===== config.mk =====
export PLATFORM = ihp-sg13g2
export DESIGN_NAME = sdspi_bench_reader
export DESIGN_NICKNAME = d
export VERILOG_FILES = /design/src/rtl/sdspi_bench_reader.sv
export SDC_FILE = /design/constraint.sdc
export NUM_CORES = 1
export LEC_CHECK = 0
export BUFFER_PORTS_ARGS = -buffer_cell sg13g2_buf_2
export CAP_MARGIN = 20
export CORE_MARGIN = 17
export CORE_UTILIZATION = 55
export CTS_BUF_LIST = sg13g2_buf_8
export CTS_CLUSTER_DIAMETER = 30
export DETAILED_ROUTE_END_ITERATION = 6
export GPL_ROUTABILITY_DRIVEN = 1
export PLACE_DENSITY = 0.84
export SYNTH_ARGS = -nofsm -noshare
export SYNTH_HDL_FRONTEND = slang
export SYNTH_SLANG_ARGS = --single-unit

===== constraint.sdc =====
create_clock -name clk -period 2.45 [get_ports clk]
set_clock_uncertainty 0.15 [all_clocks]
set_input_delay 0.245 -clock clk [delete_from_list [all_inputs] [get_ports clk]]
set_output_delay 0.245 -clock clk [all_outputs]
set_load 0.01 [all_outputs]

===== src/rtl/sdspi_bench_reader.sv =====
// Benchmark sequencer for the SD/SPI host: reads n_blocks blocks, one byte request at a time,
// and keeps a running modulo-2^32 sum of every byte read so the run can be checked.
module sdspi_bench_reader #(
    parameter logic [31:0] BASE_ADDR   = 32'h0000_0000,
    parameter int          BLOCK_BYTES = 512
) (
    input  logic        clk,
    input  logic        rst,
    input  logic        start,
    input  logic [31:0] n_blocks,
    input  logic [4:0]  sclk_speed,
    input  logic        cmd18,
    output logic        finish,
    output logic        error,
    output logic [31:0] checksum,
    output logic [4:0]  host_sclk_speed,
    output logic [31:0] block_addr,
    output logic        r_block,
    output logic        r_multi_block,
    output logic        r_byte,
    input  logic        busy,
    input  logic        err,
    input  logic [7:0]  data_out
);

    localparam logic [31:0] BLOCK_LEN = 32'(BLOCK_BYTES);

    typedef enum logic [3:0] {
        IDLE, LOAD, REQ_BLK, WAIT_BLK, REQ_BYTE, WAIT_BYTE, NEXT_BLK, STOP, DONE, ERROR
    } state_t;

    state_t      state;
    logic [31:0] blk_target;
    logic [31:0] blk_cnt;
    logic [31:0] byte_cnt;
    logic        multi;
    logic        active;

    assign active = (state != IDLE) && (state != DONE) && (state != ERROR);

    always_ff @(posedge clk) begin
        if (rst) begin
            state           <= IDLE;
            blk_target      <= '0;
            blk_cnt         <= '0;
            byte_cnt        <= '0;
            multi           <= 1'b0;
            finish          <= 1'b0;
            error           <= 1'b0;
            checksum        <= '0;
            host_sclk_speed <= '0;
            block_addr      <= '0;
            r_block         <= 1'b0;
            r_multi_block   <= 1'b0;
            r_byte          <= 1'b0;
        end else if (!start && state != IDLE) begin
            // Losing start abandons the run from any state, including DONE and ERROR.
            state         <= IDLE;
            blk_cnt       <= '0;
            byte_cnt      <= '0;
            finish        <= 1'b0;
            error         <= 1'b0;
            checksum      <= '0;
            block_addr    <= '0;
            r_block       <= 1'b0;
            r_multi_block <= 1'b0;
            r_byte        <= 1'b0;
        end else if (active && err) begin
            state         <= ERROR;
            finish        <= 1'b1;
            error         <= 1'b1;
            r_block       <= 1'b0;
            r_multi_block <= 1'b0;
            r_byte        <= 1'b0;
        end else begin
            case (state)
                IDLE: begin
                    if (start) state <= LOAD;
                end
                LOAD: begin
                    blk_target      <= n_blocks;
                    multi           <= cmd18;
                    host_sclk_speed <= sclk_speed;
                    checksum        <= '0;
                    blk_cnt         <= '0;
                    byte_cnt        <= '0;
                    block_addr      <= BASE_ADDR;
                    if (n_blocks == 32'd0) begin
                        state  <= DONE;
                        finish <= 1'b1;
                    end else begin
                        state         <= REQ_BLK;
                        r_block       <= !cmd18;
                        r_multi_block <= cmd18;
                    end
                end
                REQ_BLK: begin
                    if (busy) state <= WAIT_BLK;
                end
                WAIT_BLK: begin
                    if (!busy) begin
                        state  <= REQ_BYTE;
                        r_byte <= 1'b1;
                    end
                end
                REQ_BYTE: begin
                    if (busy) begin
                        state  <= WAIT_BYTE;
                        r_byte <= 1'b0;
                    end
                end
                WAIT_BYTE: begin
                    if (!busy) begin
                        checksum <= checksum + {24'd0, data_out};
                        byte_cnt <= byte_cnt + 32'd1;
                        if (byte_cnt + 32'd1 < BLOCK_LEN) begin
                            state  <= REQ_BYTE;
                            r_byte <= 1'b1;
                        end else begin
                            state   <= NEXT_BLK;
                            r_block <= 1'b0;
                        end
                    end
                end
                NEXT_BLK: begin
                    // Single-block reads must let the host finish CMD17 before the next request.
                    if (multi || !busy) begin
                        blk_cnt  <= blk_cnt + 32'd1;
                        byte_cnt <= '0;
                        if (blk_cnt + 32'd1 == blk_target) begin
                            if (multi) begin
                                state         <= STOP;
                                r_multi_block <= 1'b0;
                            end else begin
                                state  <= DONE;
                                finish <= 1'b1;
                            end
                        end else begin
                            state      <= REQ_BLK;
                            block_addr <= multi ? BASE_ADDR : BASE_ADDR + blk_cnt + 32'd1;
                            r_block    <= !multi;
                        end
                    end
                end
                STOP: begin
                    if (!busy) begin
                        state  <= DONE;
                        finish <= 1'b1;
                    end
                end
                DONE, ERROR: begin
                    state <= state;
                end
                default: state <= IDLE;
            endcase
        end
    end

endmodule


==> flow_metrics.tcl, run 1 <==
set metrics [dict create \
    setup_viol 0 \
    placed_cells 1745 \
    arrival_ps 2380 \
    synthCells 1460 \
    synth_cell_types 34 \
    p_int_w 0.00588 \
    rsz0062_at_grt "true" \
    antenna_found_initial 0 \
    place_ws_ps -39.1 \
    hold_slack_ps 36.6 \
    antenna_left 0 \
    hpwl_um 34800 \
    rows 50 \
    htreeDepth 5 \
    worst-setup-path-type "flip-flop to flip-flop" \
    numCtsBuffers 49 \
    drv_cap 0 \
    drt_iter0_drc 863 \
    hold_class "primary input to flip-flop" \
    yosysWarningCount 1 \
    vias_per_cell 6.21 \
    fin_nets 1901 \
    drc 0 \
    first_pass_iters 5 \
    synth_area_per_cell_um2 14.2 \
    cp.required_ps 2470 \
    slew_viol_final 0 \
    utilization_pct 68.0 \
    ys.flop_type "dfrbpq_1" \
    grt_pass1_wl_um 72100 \
    route.vias.total 11600 \
    area.growth.synth_to_final_pct 20.1 \
    instances_no_fill 1863 \
    combPwrFrac_pct 15.4 \
    hold_path_depth 4 \
    insertion_delay_ps 310 \
    overflow 0 \
    critPathLaunchType "flip-flop" \
    status "finished, violations left" \
    setup_ws_ps 91.8 \
    post-route-period-util_pct 96.3 \
    ioPinCount 125 \
    wl_per_cell_um 24.8 \
    antenna_cells_inserted 0 \
    layout_common_cells "tiehi (175), dfrbpq_1 (171), nand2_1 (165)" \
    crit_fanout 8 \
    r2r-end "block_addr[23]" \
    synth-seq-cells 175 \
    critPathCaptureType "flip-flop" \
    p_sw_share_pct 22.4 \
    switchingPower_w 0.00170 \
    rrSetupSlack_ps 90 \
    numPortBuffers 124 \
    place_congestion 0.541 \
    grt_start_max_net_pins 17 \
    grt_pass1_vias 11100 \
    powerDensity_nw_per_um2 305 \
    vdd_drop_max_uv 11500 \
    fin_tns_setup_ps 0 \
    finalCriticalPeriod_ps 2360 \
    drive_gt1_share_pct 11.1 \
    path_clk_slew_ps 30 \
    min_from "data_out[0]" \
    cts_tree "built" \
    max_freq_mhz 424 \
    drv_fanout 1 \
    tap_cells 0 \
    mostFrequentLayoutCell "tiehi" \
    root_buffer "buf_8" \
    r2r_start "blk_cnt[4]" \
    crit_start "blk_cnt[4]" \
    worst_r2r_path_depth 13 \
    clock-sinks 175 \
    max_slew_margin_pct 82.9 \
    die-height_um 228 \
    clockBufferDepth 3 \
    synth_area_um2 20700 \
    worstMarginPinSlew_ps 428 \
    ys_seq_area_share_pct 41.4 \
    p_clk_share_pct 31.1 \
    start_util_pct 56.6 \
    grt.total_usage_pct 11.6 \
    finalHoldViolations 0 \
    seqPwrFrac_pct 53.5 \
    leakagePower_nw 867 \
    violations "fanout limit" \
    core_area_um2 36600 \
    fp.dieW_um 228 \
    wirelength_um 46100 \
    min_to "checksum[0]" \
    fillCellCount 1792 \
    dieArea_um2 52000 \
]
==> state kept, by name (all words and copies together) (netlist names), 4 cells and up <==
| register | cells |
|---|---|
| blk_cnt | 32 |
| host_sclk_speed | 5 |
| state | 4 |
| block_addr | 32 |
| byte_cnt | 32 |
| blk_target | 32 |
| checksum | 32 |
==> worst max-delay path, stage by stage (launching register included) <==
cell,delay (ps)
dfrbpq_1,230
and2_1,190
nand3_1,130
buf_4,110
buf_1,70
nor4_2,190
mux2_1,210
nor4_2,130
and4_1,210
and4_1,190
o21ai_1,70
buf_4,130
buf_4,100
o21ai_1,90
==> cell usage after synthesis (all sizes together), types with 15 or more instances <==
cell type,instances,area (um^2)
a21oi,133,1210
a22oi,25,271
and2,25,227
and4,22,319
buf,154,1400
dfrbpq,175,8570
inv,77,419
mux2,20,363
nand2,165,1200
nand2b,26,236
nand3,66,599
nand3b,21,267
nand4,46,501
nor2,118,867
nor2b,29,263
nor3,38,352
nor4,39,468
o21ai,138,1250
or3,15,191
xnor2,40,581
xor2,28,406
==> repair_timing <==
| action | 4_1_cts | 5_1_grt |
|---|---|---|
| resized for setup | 0 | 17 |
| pin swaps | 1 | 11 |
| setup buffers | 1 | 12 |
| endpoints found under the setup margin | 16 | 36 |
| endpoints found under the hold margin | 39 | 0 |
| hold buffers | 41 | 0 |
==> final cells by class <==
cell class / count / area (um^2) / share of cell area, %
clock buffers: 49 / 1160 / 4.65
inverters: 77 / 419 / 1.69
repair buffers: 319 / 3010 / 12.1
clock inverters: 15 / 81.6 / 0.328
multi-input cells: 1053 / 10300 / 41.6
tie cells: 175 / 1270 / 5.11
flip-flops and latches: 175 / 8580 / 34.5
==> stage by stage <==
| step | total power, W | area, um^2 |
|---|---|---|
| global placement | 0.00513 | 22700 |
| CTS | 0.00755 | 24700 |
| finish | 0.00759 | 24900 |
| detailed placement | 0.00516 | 22700 |
| global route | 0.00786 | 24900 |
| floorplan | 0.00488 | 22000 |
==> kinds of logic (layout without fill, tap and decap cells) <==
| group | after synthesis | in the layout | share of synthesized area [%] |
|---|---|---|---|
| buffers and inverters | 231 | 460 | 8.76 |
| muxes | 20 | 20 | 1.75 |
| xor gates and xnor gates | 68 | 68 | 4.77 |
| AOI/OAI and AO/OA | 322 | 322 | 14.9 |
| DFF | 175 | 175 | 41.4 |
| and+or+nand+nor | 643 | 643 | 28.4 |
| other | 1 | 175 | 0.0351 |
==> routing by layer <==
metal	part of all wire (%)	wire, um	vias up	global-route usage [%]
Metal1	-	-	5760	-
Metal3	41	19000	573	17.1
Metal2	51	23400	5223	29.4
Metal5	0.046	21	-	0
Metal4	8.1	3740	8	1.43
==> power by group through the flow <==
stage / registers, W / clock network (W) / logic [W]
2_1_floorplan: 0.00406 / 0 / 0.000818
3_3_place_gp: 0.00409 / 0 / 0.00104
3_5_place_dp: 0.00409 / 0 / 0.00107
4_1_cts: 0.00406 / 0.00238 / 0.00111
5_1_grt: 0.00407 / 0.00251 / 0.00128
6_report: 0.00406 / 0.00236 / 0.00117
==> worst max-delay path by stage <==
| stage | slack (ps) | cells past startpoint | endpoint |
|---|---|---|---|
| floorplan | 100 | 16 | block_addr[10] |
| global placement | 60 | 12 | block_addr[28] |
| CTS | 10 | 11 | block_addr[23] |
| global route | -20 | 13 | block_addr[0] |
| detailed placement | -40 | 12 | block_addr[27] |
| finish | 90 | 13 | block_addr[23] |
Note: power is estimated with default switching activity, not from simulation.
==> inputs of run 2 (changes only) <==
- CORE_UTILIZATION: 55 -> 60
- GPL_TIMING_DRIVEN: unset -> 0
- PLACE_DENSITY: 0.84 -> 0.87
- clock period: 2.45 -> 2.3 ns (I/O delays scaled with it)
==> flow_metrics.tcl, run 2 (synthesis gave the netlist of run 1 again) <==
set metrics [dict create \
    status "finished, violations left" \
    violations "fanout limit, setup timing" \
    clock-sinks 175 \
    grt_pass1_vias 12100 \
    ioPinCount 125 \
    combPwrFrac_pct 19.4 \
    metal2Wirelength_um 26600 \
    p_sw_share_pct 23.7 \
    first_pass_iters 5 \
    drc 0 \
    leakagePower_nw 618 \
    max_slew_margin_pct 82.5 \
    fp.dieW_um 220 \
    worstMarginPinSlew_ps 439 \
    hpwl_um 38700 \
    clockBufferDepth 3 \
    crit_fanout 8 \
    finalHoldViolations 0 \
    wl_metal3_um 21200 \
    drt_iter0_drc 1360 \
    seqCellArea_um2 8590 \
    critPathCaptureType "flip-flop" \
    start_util_pct 61.6 \
    placed_cells 1831 \
    slowest_stage "and4_2" \
    vias_per_cell 6.43 \
    slowest_delay_ps 220 \
    setup_ws_ps -415 \
    setup_viol 39 \
    antenna_cells_inserted 0 \
    drv_fanout 1 \
    slew_viol_final 0 \
    numCtsBuffers 49 \
    tap_cells 0 \
    vdd_drop_max_uv 6620 \
    numPortBuffers 120 \
    p_int_w 0.00647 \
    multiInputGateArea_um2 10500 \
    cts_tree "built" \
    mostFrequentLayoutCell "buf_1" \
    grt.total_usage_pct 14.5 \
    critPathLaunchType "flip-flop" \
    rsz0062_at_grt "true" \
    fillCellCount 1347 \
    rows 48 \
    wirelength_um 55600 \
    overflow 0 \
    htreeDepth 5 \
    worst-setup-path-type "flip-flop to flip-flop" \
    metal4_length_um 7580 \
    insertion_delay_ps 320 \
    area.growth.synth_to_final_pct 29.5 \
    root_buffer "buf_8" \
    utilization_pct 79.8 \
    grt_start_max_net_pins 17 \
    cp_cell_sequence "buf_8 > buf_16 > nand4_1 > buf_2 > buf_1 > buf_2 > nor3_2 > buf_8 > nand3_1 > mux2_1 > nor4_2 > and4_1 > and4_2 > o21ai_1 > buf_8 > buf_16 > buf_16 > o21ai_1" \
    arrival_ps 2740 \
    dieArea_um2 48300 \
    seqPwrFrac_pct 50.7 \
    path_clk_slew_ps 30 \
    fin_tns_setup_ps -13500 \
    switchingPower_w 0.00201 \
    fin_nets 2060 \
    instances_no_fill 2022 \
    p_clk_share_pct 29.9 \
    powerDensity_nw_per_um2 316 \
    hold_class "primary input to flip-flop" \
    power_w 0.00848 \
    post-route-period-util_pct 118 \
    die-height_um 220 \
    drive_gt1_share_pct 14.7 \
    route.vias.total 13000 \
    antenna_found_initial 0 \
    finalCriticalPeriod_ps 2720 \
    layout_common_cells "buf_1 (233), tiehi (175), dfrbpq_1 (168)" \
    cp.required_ps 2320 \
    max_freq_mhz 368 \
    antenna_left 0 \
    core_area_um2 33600 \
    grt_pass1_wl_um 82500 \
    wl_per_cell_um 27.5 \
    drv_cap 0 \
    place_congestion 0.539 \
]
==> run 2: worst paths after layout <==
check,from,end,slack [ps],cells past startpoint
worst max-delay path,blk_cnt[6],block_addr[28],-420,18
worst min-delay path,n_blocks[0],blk_target[0],20,3
worst max register to register,blk_cnt[6],block_addr[28],-420,18
worst min register to register,block_addr[8],block_addr[8],140,2
==> run 2: cell type report <==
type	count	area share (%)
Tie cell	175	4.74
Clock inverter	15	0.305
Inverter	77	1.56
Clock buffer	49	4.31
Sequential cell	175	32.0
Timing Repair Buffer	337	13.0
Multi-Input combinational cell	1053	39.0
Buffer	141	5.06
==> run 2: per-layer routing <==
layer   GRT usage (%)  part of all wire (%)
Metal5              0                  0.44
Metal4           2.58                    14
Metal3           20.2                    38
Metal2           37.6                    48
==> run 2: timing repair <==
action / 4_1_cts / 5_1_grt
hold buffers: 38 / 0
setup buffers: 82 / 37
gates resized for setup: 84 / 41
endpoints found under the hold margin: 39 / 0
endpoints found under the setup margin: 64 / 111
pin swaps: 35 / 33
==> run 2: per-stage QoR <==
step	worst slack (ps)	hold WS (ps)	cell area (um^2)
final	-415	22.3	26800
after global routing	-470	17.8	26800
after CTS	-239	2.59	26500
after detailed placement	-912	140	23600
after global placement	-389	137	23100
after floorplan	13.0	135	22000
==> run 2: power by group through the flow <==
| stage | registers (W) | logic, W | clock network (W) |
|---|---|---|---|
| floorplan | 0.00432 | 0.000872 | 0 |
| global placement | 0.00433 | 0.00121 | 0 |
| detailed placement | 0.00434 | 0.00137 | 0 |
| CTS | 0.00430 | 0.00154 | 0.00254 |
| global route | 0.00431 | 0.00177 | 0.00268 |
| finish | 0.00430 | 0.00164 | 0.00254 |
==> run 2: worst max-delay path, delay by kind of cell (launching register included) <==
kind	cells	cell delay, ps
simple gates	6	980
buf+inv	9	830
compound gates	2	240
flops	1	200
mux	1	180
==> inputs of run 3 (changes only) <==
- SETUP_SLACK_MARGIN: unset -> 0.3
==> flow_metrics.tcl, run 3 (synthesis gave the netlist of run 1 again) <==
set metrics [dict create \
    path_buf_inv 8 \
    vias_per_cell 6.51 \
    wl_per_cell_um 27.5 \
    fin_nets 2068 \
    hold_class "primary input to flip-flop" \
    arrival_ps 2750 \
    utilization_pct 81.3 \
    cp_cell_sequence "buf_8 > buf_16 > nand4_1 > buf_2 > buf_8 > nor4_2 > xnor2_1 > a221oi_1 > and4_1 > and4_1 > and4_1 > buf_2 > o21ai_1 > buf_8 > buf_16 > buf_16 > o21ai_1" \
    finalHoldViolations 0 \
    crit_fanout 8 \
    rsz0062_at_grt "true" \
    drc 0 \
    status "finished, violations left" \
    worstMarginPinSlew_ps 436 \
    core_area_um2 33600 \
    grt_pass1_wl_um 82300 \
    layout_common_cells "buf_2 (192), buf_1 (189), tiehi (175)" \
    path_clk_slew_ps 30 \
    route.vias.total 13200 \
    antenna_found_initial 0 \
    hold_slack_ps 132 \
    start_util_pct 61.6 \
    instances_no_fill 2030 \
    setup_viol 40 \
    grt_start_max_net_pins 17 \
    max_slew_margin_pct 82.6 \
    first_pass_iters 5 \
    post_dp_cell_area_um2 23700 \
    worst-setup-path-type "flip-flop to flip-flop" \
    drt_iter0_drc 1488 \
    critPathLaunchType "flip-flop" \
    post-route-period-util_pct 119 \
    hold_path_depth 4 \
    ioPinCount 125 \
    area.growth.synth_to_final_pct 32.0 \
    critPathCaptureType "flip-flop" \
    cp.required_ps 2320 \
    grt.total_usage_pct 14.5 \
    design_area_um2 27300 \
    min_from "data_out[7]" \
    antenna_left 0 \
    dieArea_um2 48300 \
    cts_tree "built" \
    overflow 0 \
    rrSetupSlack_ps -430 \
    numPortBuffers 120 \
    finalCriticalPeriod_ps 2730 \
    tap_cells 0 \
    drv_cap 0 \
    r2r-end "block_addr[1]" \
    setup_ws_ps -432 \
    die-height_um 220 \
    mostFrequentLayoutCell "buf_2" \
    violations "fanout limit, setup timing" \
    numCtsBuffers 49 \
    drive_gt1_share_pct 17.7 \
    slowest_stage "nor4_2" \
    drv_fanout 1 \
    max_freq_mhz 366 \
    vdd_drop_max_uv 7410 \
    powerDensity_nw_per_um2 313 \
    insertion_delay_ps 320 \
    grt_pass1_vias 12200 \
    place_congestion 0.533 \
    antenna_cells_inserted 0 \
    rows 48 \
    critPathTopFamily "simple AND/OR/NAND/NOR gates" \
    min_to "checksum[8]" \
    slowest_delay_ps 240 \
    leakagePower_nw 602 \
    placed_cells 1831 \
    root_buffer "buf_8" \
    slew_viol_final 0 \
    hpwl_um 38300 \
    worst_r2r_path_depth 17 \
    htreeDepth 5 \
    fin_tns_setup_ps -13570 \
    r2r_start "blk_cnt[6]" \
    clock-sinks 175 \
    wirelength_um 55900 \
    fp.dieW_um 220 \
    clockBufferDepth 3 \
]
## run 3: report_power, final
group | total [W] | switching (W) | internal, W
clock network | 0.00254 | 0.000956 | 0.00158
registers | 0.00430 | 0.0000501 | 0.00425
logic | 0.00171 | 0.00102 | 0.000694
total | 0.00855 | 0.00203 | 0.00653
## run 3: layer usage
| metal | vias to the layer above | GRT usage [%] | routed length, um |
|---|---|---|---|
| Metal1 | 6109 | - | - |
| Metal2 | 5914 | 37.4 | 26000 |
| Metal3 | 1132 | 20.2 | 21200 |
| Metal4 | 52 | 2.73 | 8480 |
| Metal5 | - | 0 | 180 |
## run 3: final cells by class
| type | count | area [um^2] |
|---|---|---|
| Multi-Input combinational cell | 1053 | 10500 |
| Sequential cell | 175 | 8580 |
| Fill cell | 1281 | 6290 |
| Timing Repair Buffer | 332 | 3610 |
| Buffer | 154 | 1660 |
| Tie cell | 175 | 1270 |
| Clock buffer | 49 | 1160 |
| Inverter | 77 | 421 |
| Clock inverter | 15 | 81.6 |
## run 3: timing repair
action,in CTS,in global routing
resized for setup,115,90
endpoints found under the hold margin,39,0
hold buffers,39,0
endpoints found under the setup margin,142,146
cloned,0,0
pin swaps,44,37
setup buffers,63,33
## run 3: tightest hold or removal path, stage by stage
cell,delay (ps)
buf_1,110
a21oi_1,100
nor4_1,50
nor2_1,40
## run 3: worst max path at each step
stage | startpoint | to | slack [ps] | cells after the start
6_report | blk_cnt[6] | block_addr[1] | -430 | 17
5_1_grt | blk_cnt[6] | block_addr[1] | -490 | 18
4_1_cts | blk_cnt[8] | block_addr[1] | -270 | 19
3_5_place_dp | blk_cnt[4] | block_addr[1] | -820 | 19
3_3_place_gp | blk_cnt[23] | block_addr[30] | -360 | 13
2_1_floorplan | blk_cnt[8] | block_addr[10] | 100 | 16
## run 3: metrics by stage
| stage | setup slack, ps | power (W) |
|---|---|---|
| final | -432 | 0.00855 |
| after global routing | -493 | 0.00881 |
| after CTS | -270 | 0.00837 |
| after detailed placement | -822 | 0.00569 |
| after global placement | -363 | 0.00555 |
| after floorplan | 103 | 0.00519 |
